--- src/rtl/noc_pkg.sv ---
// noc_pkg: shared definitions for the mesh router.
//   - port index enum (PE, LEFT, RIGHT, UP, DOWN) and NPORTS
//   - packet field offset helpers, parametrised by ADDR_W / DATA_W
//   - dimension-ordered route function and a modulo-NPORTS increment
// Packet layout, MSB->LSB: flag | dest_x | dest_y | src_x | src_y | payload
package noc_pkg;

    localparam int NPORTS = 5;

    typedef enum logic [2:0] {
        PE    = 3'd0,
        LEFT  = 3'd1,
        RIGHT = 3'd2,
        UP    = 3'd3,
        DOWN  = 3'd4
    } port_e;

    function automatic int pkt_width(input int addr_w, input int data_w);
        return 1 + 4 * addr_w + data_w;
    endfunction

    function automatic int dest_x_lsb(input int addr_w, input int data_w);
        return data_w + 3 * addr_w;
    endfunction

    function automatic int dest_y_lsb(input int addr_w, input int data_w);
        return data_w + 2 * addr_w;
    endfunction

    function automatic int src_x_lsb(input int addr_w, input int data_w);
        return data_w + addr_w;
    endfunction

    function automatic int src_y_lsb(input int addr_w, input int data_w);
        return data_w;
    endfunction

    // Dimension-ordered routing; the preferred dimension is resolved first
    // and the other one is only consulted once the first coordinate matches.
    function automatic port_e route(input int unsigned dest_x, input int unsigned dest_y,
                                    input int unsigned my_x, input int unsigned my_y,
                                    input logic yx);
        port_e x_port;
        port_e y_port;
        if (dest_x > my_x)      x_port = RIGHT;
        else if (dest_x < my_x) x_port = LEFT;
        else                    x_port = PE;
        if (dest_y > my_y)      y_port = UP;
        else if (dest_y < my_y) y_port = DOWN;
        else                    y_port = PE;
        if (yx) return (y_port != PE) ? y_port : x_port;
        return (x_port != PE) ? x_port : y_port;
    endfunction

    // (base + offset) mod NPORTS for base, offset < NPORTS.
    function automatic logic [2:0] wrap_add(input logic [2:0] base, input logic [2:0] offset);
        logic [3:0] sum;
        sum = {1'b0, base} + {1'b0, offset};
        return (sum >= 4'(NPORTS)) ? 3'(sum - 4'(NPORTS)) : sum[2:0];
    endfunction

endpackage

--- src/rtl/noc_fifo.sv ---
// noc_fifo: synchronous input buffer with a registered occupancy count.
// Ports:
//   clk, reset        rising-edge clock, asynchronous active-high reset
//   push, wr_data     write strobe and data (caller guarantees !full)
//   pop, rd_data      read strobe (caller guarantees !empty); rd_data is the head
//   full, empty       decoded from the registered count only
module noc_fifo #(
    parameter int WIDTH = 8,
    parameter int DEPTH = 4
) (
    input  logic             clk,
    input  logic             reset,
    input  logic             push,
    input  logic [WIDTH-1:0] wr_data,
    input  logic             pop,
    output logic [WIDTH-1:0] rd_data,
    output logic             full,
    output logic             empty
);

    localparam int PTR_W = (DEPTH > 1) ? $clog2(DEPTH) : 1;
    localparam int CNT_W = $clog2(DEPTH + 1);

    logic [WIDTH-1:0] mem [DEPTH];
    logic [PTR_W-1:0] rd_ptr;
    logic [PTR_W-1:0] wr_ptr;
    logic [CNT_W-1:0] count;

    assign full    = (count == CNT_W'(DEPTH));
    assign empty   = (count == '0);
    assign rd_data = mem[rd_ptr];

    // NOTE: storage is deliberately not reset; validity is tracked by count,
    // so clearing the array would only add reset fan-out.
    always_ff @(posedge clk) begin
        if (push) mem[wr_ptr] <= wr_data;
    end

    // NOTE: sequential state uses non-blocking assignments so every flop
    // samples pre-edge values regardless of statement order.
    always_ff @(posedge clk or posedge reset) begin
        if (reset) begin
            rd_ptr <= '0;
            wr_ptr <= '0;
            count  <= '0;
        end else begin
            // DEPTH is a power of two, so the pointers wrap naturally.
            if (push) wr_ptr <= wr_ptr + PTR_W'(1);
            if (pop)  rd_ptr <= rd_ptr + PTR_W'(1);
            case ({push, pop})
                2'b10:   count <= count + CNT_W'(1);
                2'b01:   count <= count - CNT_W'(1);
                default: count <= count;
            endcase
        end
    end

endmodule

--- src/rtl/noc_router_sync.sv ---
// noc_router_sync: 5-port buffered mesh router (PE, LEFT, RIGHT, UP, DOWN).
// Ports (all arrays indexed by port: PE=0, LEFT=1, RIGHT=2, UP=3, DOWN=4):
//   clk, reset               rising-edge clock, asynchronous active-high reset
//   in_data/in_valid/in_ready  per-input valid/ready push into that port's FIFO
//   out_data/out_valid/out_ready  per-output single-entry register, valid/ready
//   out_count                 delivered packets per output, wraps at 16 bits
module noc_router_sync
    import noc_pkg::*;
#(
    parameter int MY_X       = 1,
    parameter int MY_Y       = 1,
    parameter int ADDR_W     = 2,
    parameter int DATA_W     = 24,
    parameter int FIFO_DEPTH = 4,
    parameter int ROUTE_YX   = 0,
    localparam int PKT_W     = 1 + 4 * ADDR_W + DATA_W
) (
    input  logic               clk,
    input  logic               reset,
    input  logic [PKT_W-1:0]   in_data   [NPORTS],
    input  logic [NPORTS-1:0]  in_valid,
    output logic [NPORTS-1:0]  in_ready,
    output logic [PKT_W-1:0]   out_data  [NPORTS],
    output logic [NPORTS-1:0]  out_valid,
    input  logic [NPORTS-1:0]  out_ready,
    output logic [15:0]        out_count [NPORTS]
);

    localparam int DX_LSB = dest_x_lsb(ADDR_W, DATA_W);
    localparam int DY_LSB = dest_y_lsb(ADDR_W, DATA_W);

    // Holds in_ready low until the first edge after reset release.
    logic              started;
    logic [NPORTS-1:0] fifo_full;
    logic [NPORTS-1:0] fifo_empty;
    logic [NPORTS-1:0] push;
    logic [NPORTS-1:0] pop;
    logic [PKT_W-1:0]  head      [NPORTS];
    port_e             head_port [NPORTS];
    logic [NPORTS-1:0] gnt_valid;
    logic [2:0]        gnt_idx   [NPORTS];
    logic [2:0]        rr_ptr    [NPORTS];

    assign in_ready = started ? ~fifo_full : '0;
    assign push     = in_valid & in_ready;

    for (genvar i = 0; i < NPORTS; i++) begin : g_in
        noc_fifo #(
            .WIDTH (PKT_W),
            .DEPTH (FIFO_DEPTH)
        ) u_fifo (
            .clk     (clk),
            .reset   (reset),
            .push    (push[i]),
            .wr_data (in_data[i]),
            .pop     (pop[i]),
            .rd_data (head[i]),
            .full    (fifo_full[i]),
            .empty   (fifo_empty[i])
        );

        assign head_port[i] = route(32'(head[i][DX_LSB +: ADDR_W]),
                                    32'(head[i][DY_LSB +: ADDR_W]),
                                    MY_X, MY_Y, ROUTE_YX != 0);
    end

    // Per-output round-robin: first requester at or after rr_ptr, cyclically.
    // An output competes only when its register is empty or draining now.
    // NOTE: every combinational output gets a default before any condition,
    // otherwise untaken paths would infer latches.
    always_comb begin
        pop       = '0;
        gnt_valid = '0;
        for (int o = 0; o < NPORTS; o++) begin
            gnt_idx[o] = '0;
            if (!out_valid[o] || out_ready[o]) begin
                for (int k = 0; k < NPORTS; k++) begin
                    if (!gnt_valid[o]
                        && !fifo_empty[wrap_add(rr_ptr[o], 3'(k))]
                        && head_port[wrap_add(rr_ptr[o], 3'(k))] == port_e'(o)) begin
                        gnt_valid[o] = 1'b1;
                        gnt_idx[o]   = wrap_add(rr_ptr[o], 3'(k));
                    end
                end
            end
            // A head has a single destination, so at most one output pops it.
            if (gnt_valid[o]) pop[gnt_idx[o]] = 1'b1;
        end
    end

    always_ff @(posedge clk or posedge reset) begin
        if (reset) begin
            started   <= 1'b0;
            out_valid <= '0;
            for (int o = 0; o < NPORTS; o++) begin
                out_data[o]  <= '0;
                out_count[o] <= '0;
                rr_ptr[o]    <= '0;
            end
        end else begin
            started <= 1'b1;
            for (int o = 0; o < NPORTS; o++) begin
                // A grant overrides a drain, giving back-to-back transfers.
                if (gnt_valid[o]) begin
                    out_valid[o] <= 1'b1;
                    out_data[o]  <= head[gnt_idx[o]];
                    rr_ptr[o]    <= wrap_add(gnt_idx[o], 3'd1);
                end else if (out_ready[o]) begin
                    out_valid[o] <= 1'b0;
                end
                if (out_valid[o] && out_ready[o]) out_count[o] <= out_count[o] + 16'd1;
            end
        end
    end

endmodule

--- config.mk ---
export PLATFORM = ihp-sg13g2
export DESIGN_NAME = noc_router_sync
export DESIGN_NICKNAME = d
export VERILOG_FILES = /design/src/rtl/noc_pkg.sv /design/src/rtl/noc_fifo.sv /design/src/rtl/noc_router_sync.sv
export SDC_FILE = /design/constraint.sdc
export NUM_CORES = 2
export LEC_CHECK = 0
export BUFFER_PORTS_ARGS = -buffer_cell sg13g2_buf_2
export CAP_MARGIN = 20
export CORE_ASPECT_RATIO = 2
export CORE_UTILIZATION = 55
export DETAILED_ROUTE_END_ITERATION = 7
export PLACE_DENSITY = 0.79
export SYNTH_ARGS = -nofsm -noshare
export SYNTH_HDL_FRONTEND = slang
export SYNTH_SLANG_ARGS = --single-unit
--- constraint.sdc ---
create_clock -name clk -period 5.5 [get_ports clk]
set_input_delay 0 -clock clk [delete_from_list [all_inputs] [get_ports clk]]
set_output_delay 0 -clock clk [all_outputs]
set_load 0.01 [all_outputs]
== After elaboration in Yosys (flattened, before gate mapping) ==
Memories as Yosys holds them, arrays and structs flattened.
Index checks and enable logic that the tools add are counted.
Word-level totals
  register bits: 301
  bits in writable memories: 660
  bits of input ports: 177
  memories: 5
  output and inout port bits: 255
Cells by class
  multiplexer cells: 316
  order comparisons: 115
  $add $sub $neg: 80
  bitwise gates (word level): 36
  reductions and logical operators: 135
  equal/unequal tests: 35
Memory list
  g_in[0].u_fifo.mem: depth 4, bits a word 33, read ports 1, clocked after memory_dff 0, wr ports 1, line noc_fifo.sv:24  | logic [WIDTH-1:0] mem [DEPTH];
  g_in[1].u_fifo.mem: depth 4, bits a word 33, read ports 1, clocked after memory_dff 0, wr ports 1, line noc_fifo.sv:24
  g_in[2].u_fifo.mem: depth 4, bits a word 33, read ports 1, clocked after memory_dff 0, wr ports 1, line noc_fifo.sv:24
  g_in[3].u_fifo.mem: depth 4, bits a word 33, read ports 1, clocked after memory_dff 0, wr ports 1, line noc_fifo.sv:24
  g_in[4].u_fifo.mem: depth 4, bits a word 33, read ports 1, clocked after memory_dff 0, wr ports 1, line noc_fifo.sv:24
Operator list (count)
  binary-select mux 33 bit (select 3 bit): 5
  two-way mux 3 bit: 126
  two-way mux 33 bit: 10
  binary-select mux 3 bit (select 3 bit): 25
  greater-or-equal comparator 4 bit (second input constant): 30
  < comparator 3 x 4 -> 1 bit (second input constant): 30
  inverter 3 -> 4 bit: 30
  two-way mux 1 bit: 105
  greater-or-equal comparator 4 x 3 -> 1 bit (second input constant): 25
  subtractor 3 bit (second input constant): 30
  adder 16 x 1 -> 16 bit (second input constant): 5
  binary-select mux 1 bit (select 3 bit): 25
  logical AND 1 bit: 55
  logical NOT 1 bit: 50
  adder 3 x 1 -> 4 bit (second input constant): 10
  adder 3 x 2 -> 4 bit (second input constant): 10
  == test 3 x 2 -> 1 bit (second input constant): 10
  == test 3 bit (second input constant): 10
  logical NOT 3 bit: 10
  two-way mux 5 bit: 6
  one-hot mux 3 bit (2 select lines): 5
  adder 2 x 1 -> 2 bit (second input constant): 10
  adder 3 x 3 -> 4 bit (second input constant): 5
  > comparator 2 x 1 -> 1 bit (second input constant): 10
  other kinds (16): 80

== Longest topological paths before layout ==
An unclocked memory read counts as a cell.
  word-level depth: 48
  mapped depth: 23
  depth with buffers taken out: 13

== By module ==
From an unflattened synthesis, not the netlist that was laid out.
Second synthesis, totals
  cells, all modules: 4558
  area, all modules: 97489.4 µm²
By module, submodules not included
  noc_fifo: times used 5, sequential area each 6809.4 µm², area an instance 11452.5 µm², cells each 355
  noc_router_sync: times used 1, sequential area each 13031.0 µm², area an instance 40227.1 µm², cells each 2783

== Worst setup path before layout ==
No wires, ideal clock.
  path kind: register to register
  from: reg g_in[3].u_fifo.rd_ptr[0]
  to: reg g_in[2].u_fifo.count[1]
  setup slack: 2.905 ns
  cell stages (with the launch flop): 23
  required time: 5.378 ns
  library setup time: 0.122 ns
  arrival time: 2.473 ns
  path through: dfrbpq_1 > buf_16 > mux4_1 > buf_8 > nor2b_2 > buf_8 > nand3_1 > buf_4 > a22oi_1 > o21ai_1 > buf_4 > or3_1 > buf_4 > and4_1 > a221oi_1 > buf_2 > a221oi_1 > buf_4 > or4_1 > a21oi_2 > buf_8 > mux2_1 > xnor2_1
Between the ends
  cells in the longest elaborated chain, start to end: 48
  elaborated cells between the ends (all ways): 294
  those cells by class: 14 x order compare; 22 x eq/ne; 176 x mux; 4 x bitwise; 77 x reduce/logical; 1 x memory
RTL lines
  from (decl): line noc_fifo.sv:25  | logic [PTR_W-1:0] rd_ptr;
  from (signal assigned): line noc_fifo.sv:49  | if (pop) rd_ptr <= rd_ptr + PTR_W'(1);
  memory read (4 x 33 bit) (*)
  < comparator 2 x 1 -> 1 bit: line noc_pkg.sv:46  | else if (dest_x < my_x) x_port = LEFT;
  two-way mux 1 bit: line noc_pkg.sv:46
  two-way mux 2 bit: line noc_pkg.sv:45  | if (dest_x > my_x) x_port = RIGHT;
  nonzero test 3 bit: line noc_pkg.sv:52  | return (x_port != PE) ? x_port : y_port;
  two-way mux 3 bit (*): line noc_pkg.sv:52
  binary-select mux 3 bit (select 3 bit): line noc_router_sync.sv:80  | && head_port[wrap_add(rr_ptr[o], 3'(k))] == port_e'(o)) begin
  two-way mux 3 bit (not written as such) (2 in a row): line noc_router_sync.sv:80
  [31 not listed]
  bitwise OR 5 bit (no source line)
  two-way mux 5 bit: line noc_router_sync.sv:87  | if (gnt_valid[o]) pop[gnt_idx[o]] = 1'b1;
  bitwise OR 5 bit (no source line)
  two-way mux 5 bit: line noc_router_sync.sv:87
  bitwise OR 5 bit (no source line)
  two-way mux 5 bit (*): line noc_router_sync.sv:87
  == test 2 x 1 -> 1 bit or == test 2 bit (tied branches): line noc_fifo.sv:50  | case ({push, pop})
  one-hot mux 3 bit (2 select lines) or nonzero test 2 bit (tied branches)
  to (signal assigned): line noc_fifo.sv:51  | 2'b10: count <= count + CNT_W'(1);
  to (signal assigned): line noc_fifo.sv:52  | 2'b01: count <= count - CNT_W'(1);
  to (signal assigned): line noc_fifo.sv:53  | default: count <= count;
  to (decl): line noc_fifo.sv:27  | logic [CNT_W-1:0] count;
Mark *: on every way between the ends. The rest lies on a longest branch, timed or not. The select of a mux whose other input is x is not followed.
A chain may end at the register's enable or synchronous reset.

== Final worst setup path ==
  from: reg g_in[3].u_fifo.rd_ptr[0]
  to: reg out_data[41] (netlist name)
Between the ends
  cells in the longest elaborated chain, start to end: 37
  elaborated cells between the ends (all ways): 64
  those cells by class: 4 x order compare; 5 x eq/ne; 39 x mux; 1 x bitwise; 14 x reduce/logical; 1 x memory
RTL lines
  memory read (4 x 33 bit) (*)
  < comparator 2 x 1 -> 1 bit: line noc_pkg.sv:46
  two-way mux 1 bit: line noc_pkg.sv:46
  two-way mux 2 bit: line noc_pkg.sv:45
  nonzero test 3 bit: line noc_pkg.sv:52
  two-way mux 3 bit: line noc_pkg.sv:52
  binary-select mux 3 bit (select 3 bit): line noc_router_sync.sv:80
  two-way mux 3 bit (not written as such) (2 in a row): line noc_router_sync.sv:80
  [19 not listed]
  logical NOT 1 bit: line noc_router_sync.sv:78  | if (!gnt_valid[o]
  logical AND 1 bit: line noc_router_sync.sv:79  | && !fifo_empty[wrap_add(rr_ptr[o], 3'(k))]
  logical AND 1 bit: line noc_router_sync.sv:80
  two-way mux 3 bit: line noc_router_sync.sv:78
  two-way mux 3 bit: line noc_router_sync.sv:76  | if (!out_valid[o] || out_ready[o]) begin
  inverter 3 -> 4 bit (not written as such): line noc_router_sync.sv:106  | out_data[o] <= head[gnt_idx[o]];
  binary-select mux 33 bit (select 3 bit): line noc_router_sync.sv:106
  two-way mux 33 bit (not written as such) (2 in a row): line noc_router_sync.sv:106
  to (signal, indexed assignment): line noc_router_sync.sv:106
  to (decl): line noc_router_sync.sv:23  | output logic [PKT_W-1:0] out_data [NPORTS],
Marked as above.

==> reports/metrics.cfg <==
[finish]
antenna-diode-count=0
area_growth_pct=17.63
multi_input_area_um2=41180
final_common_cell=dfrbpq_1
fillers=7618
final_cell_mix=961 x dfrbpq_1, 844 x mux2_1, 661 x tiehi, 445 x buf_1, 435 x buf_2
layout-drive-gt1-share_pct=11.02
fin_nets=6097
seq_area_um2=47080

[die]
die_w_um=329.2
rows=155
fp.dieH_um=623.5
die-area_um2=205300
tapCellCount=0
pin_count=432
core-area_um2=172100
start_util_pct=55.33

[clocking]
clockBufferDepth=4
ctsHtreeMaxLevel=5
postCtsSetupBuffers=0
clock_tree.root_cell=buf_16
cts_resized=0
cts_buffers=170
cts_tree=built
clk_latency_ps=420
clk_pin_slew_ps=30
clkSinkCount=961

[route]
avgViaCountPerCell=7.209
drtIter0Drc=4418
vias=42730
route.detailed.drc=0
drtPass1Iterations=5
drt-total-wl_um=250200
wire_per_inst_um=42.22
ant_nets=0

[sta]
hold_viol=0
rsz0062_at_grt=false
tightest_slew_ps=1049
fin_crit_sh_pct=77.14
fin_skew_ps=21.93
slew_headroom_pct=58.15
drv_fanout=1
fmaxAchievable_mhz=235.7
setup_tns_ps=0
drv_slew=0
setup_viol_count_final=0
fin_crit_ps=4243

[worst_setup_path]
worstPathRequired_ps=5780
start_kind=flop
rr_worst_depth=17
timing.reg2reg.setup_slack_ps=1260
critPathMaxFanout=8
worstReg2RegStart=g_in[3].u_fifo.rd_ptr[0]
path_class=reg2reg
worstSetupEndpointType=flop
reg2reg_to=out_data[41]
arrival_ps=4520

[placement]
gp_congestion=0.6493
io_buffers=431
hpwlAfterDp_um=201100

[yosys]
ys_seq_area_share_pct=49.44
syn_avg_cell_area_um2=20.41
yosys_warnings=1
syn_area_um2=95230
synthCells=4666
ys_ff_latch=961
synth_ff_type=dfrbpq_1
synth_cell_type_count=42

[flow_run]
max_cap_violations=0

[status]
outcome=finished, violations left
violations=fanout limit

[global_route]
grt_pass1_vias=41088
grt_pass1_wl_um=352800
antenna_found_initial=0
grtUsageTotal_pct=15.43
grt_max_degree=17
gr-total-overflow=0

[min_path]
hold_class=in2async

-- flip-flops by register name (all words and copies together) (netlist names) --
register and count:
g_in.u_fifo.rd_ptr 10, started 1, rr_ptr 15, out_valid 5, g_in.u_fifo.count 15, out_count 80, g_in.u_fifo.wr_ptr 10, g_in.u_fifo.mem 660
out_data 165
-- cells in the mapped netlist (31+ instances only) --
library cell	count	area (µm²)
dfrbpq_1	961	47080
mux2_1	844	15310
buf_1	394	2859
nand2_1	323	2344
o21ai_1	199	1805
a221oi_1	179	2598
mux4_1	171	6516
nor2_1	158	1147
inv_1	143	778.4
a22oi_1	142	1541
buf_2	124	1125
nand3_1	119	1080
a21oi_1	98	889.1
xnor2_1	87	1263
a21o_1	84	1067
nor3_1	83	753.0
buf_4	80	1161
and2_1	70	635.0
nand4_1	59	642.3
nand2b_1	53	480.8
nor2b_1	47	426.4
xor2_1	34	493.5
buf_8	31	731.2
-- worst max-delay path: stages (launching register included) --
cell and delay, ps:
dfrbpq_1 260, buf_1 260, mux4_1 390, nor2b_2 310, nand3_1 320, a22oi_1 200
o21ai_1 180, or3_1 240, a221oi_1 160, or4_1 170, and3_2 200, buf_1 240
buf_1 250, buf_1 250, buf_1 260, mux2_1 210, a22oi_1 90, a22oi_1 80
-- per-stage QoR --
stage	setup slack, ps	cell area, µm²	util [%]	hold WS, ps	std cells
global placement	1476	101000	58.71	200.4	5571
global route	999.5	112000	65.08	21.60	5927
detailed placement	1400	101000	58.71	218.8	5571
CTS	1387	112000	65.08	13.40	5927
finish	1257	112000	65.08	49.12	5927
floorplan	216.0	100000	-	114.7	5326
-- cells by family after synthesis --
| group | share of synthesized area, % |
|---|---|
| muxes | 22.92 |
| xor gates and xnor gates | 1.844 |
| DFF | 49.44 |
| other | 0.007622 |
| and+or+nand+nor | 10.05 |
| buffers and inverters | 7.313 |
| AOI/OAI and AO/OA | 8.418 |
-- worst max-delay path by stage --
stage	start	end	depth (start not counted)
2_1_floorplan	reset	g_in[0].u_fifo.count[0]	1
6_report	g_in[3].u_fifo.rd_ptr[0]	out_data[41]	17
4_1_cts	g_in[3].u_fifo.rd_ptr[0]	out_data[50]	17
5_1_grt	g_in[3].u_fifo.rd_ptr[0]	out_data[50]	17
3_3_place_gp	g_in[3].u_fifo.rd_ptr[0]	out_data[50]	17
3_5_place_dp	g_in[3].u_fifo.rd_ptr[0]	out_data[50]	17
-- cell type report --
| cell class | instances | share of cell area, % |
|---|---|---|
| Clock buffer | 178 | 7.208 |
| Clock inverter | 1 | 0.004859 |
| Inverter | 148 | 0.7273 |
| Multi-Input combinational cell | 2921 | 36.76 |
| Sequential cell | 961 | 42.03 |
| Tie cell | 661 | 4.283 |
| Timing Repair Buffer | 1057 | 8.987 |
-- layer usage --
metal   vias to the layer above  routed length (µm)  track usage (%)
Metal1                    19479                   -                -
Metal2                    20044              117300            37.85
Metal3                     3075               96860            20.93
Metal4                      132               35300            4.824
Metal5                        -                 745          0.05049
-- what timing repair did --
item | in CTS | in global routing
endpoints found under the setup margin | 0 | 0
hold buffers | 177 | 0
endpoints found under the hold margin | 716 | 0
Power is left out: the tool's default activity adds up to more than one toggle a clock period on the data nets, which glitch-free logic cannot reach.
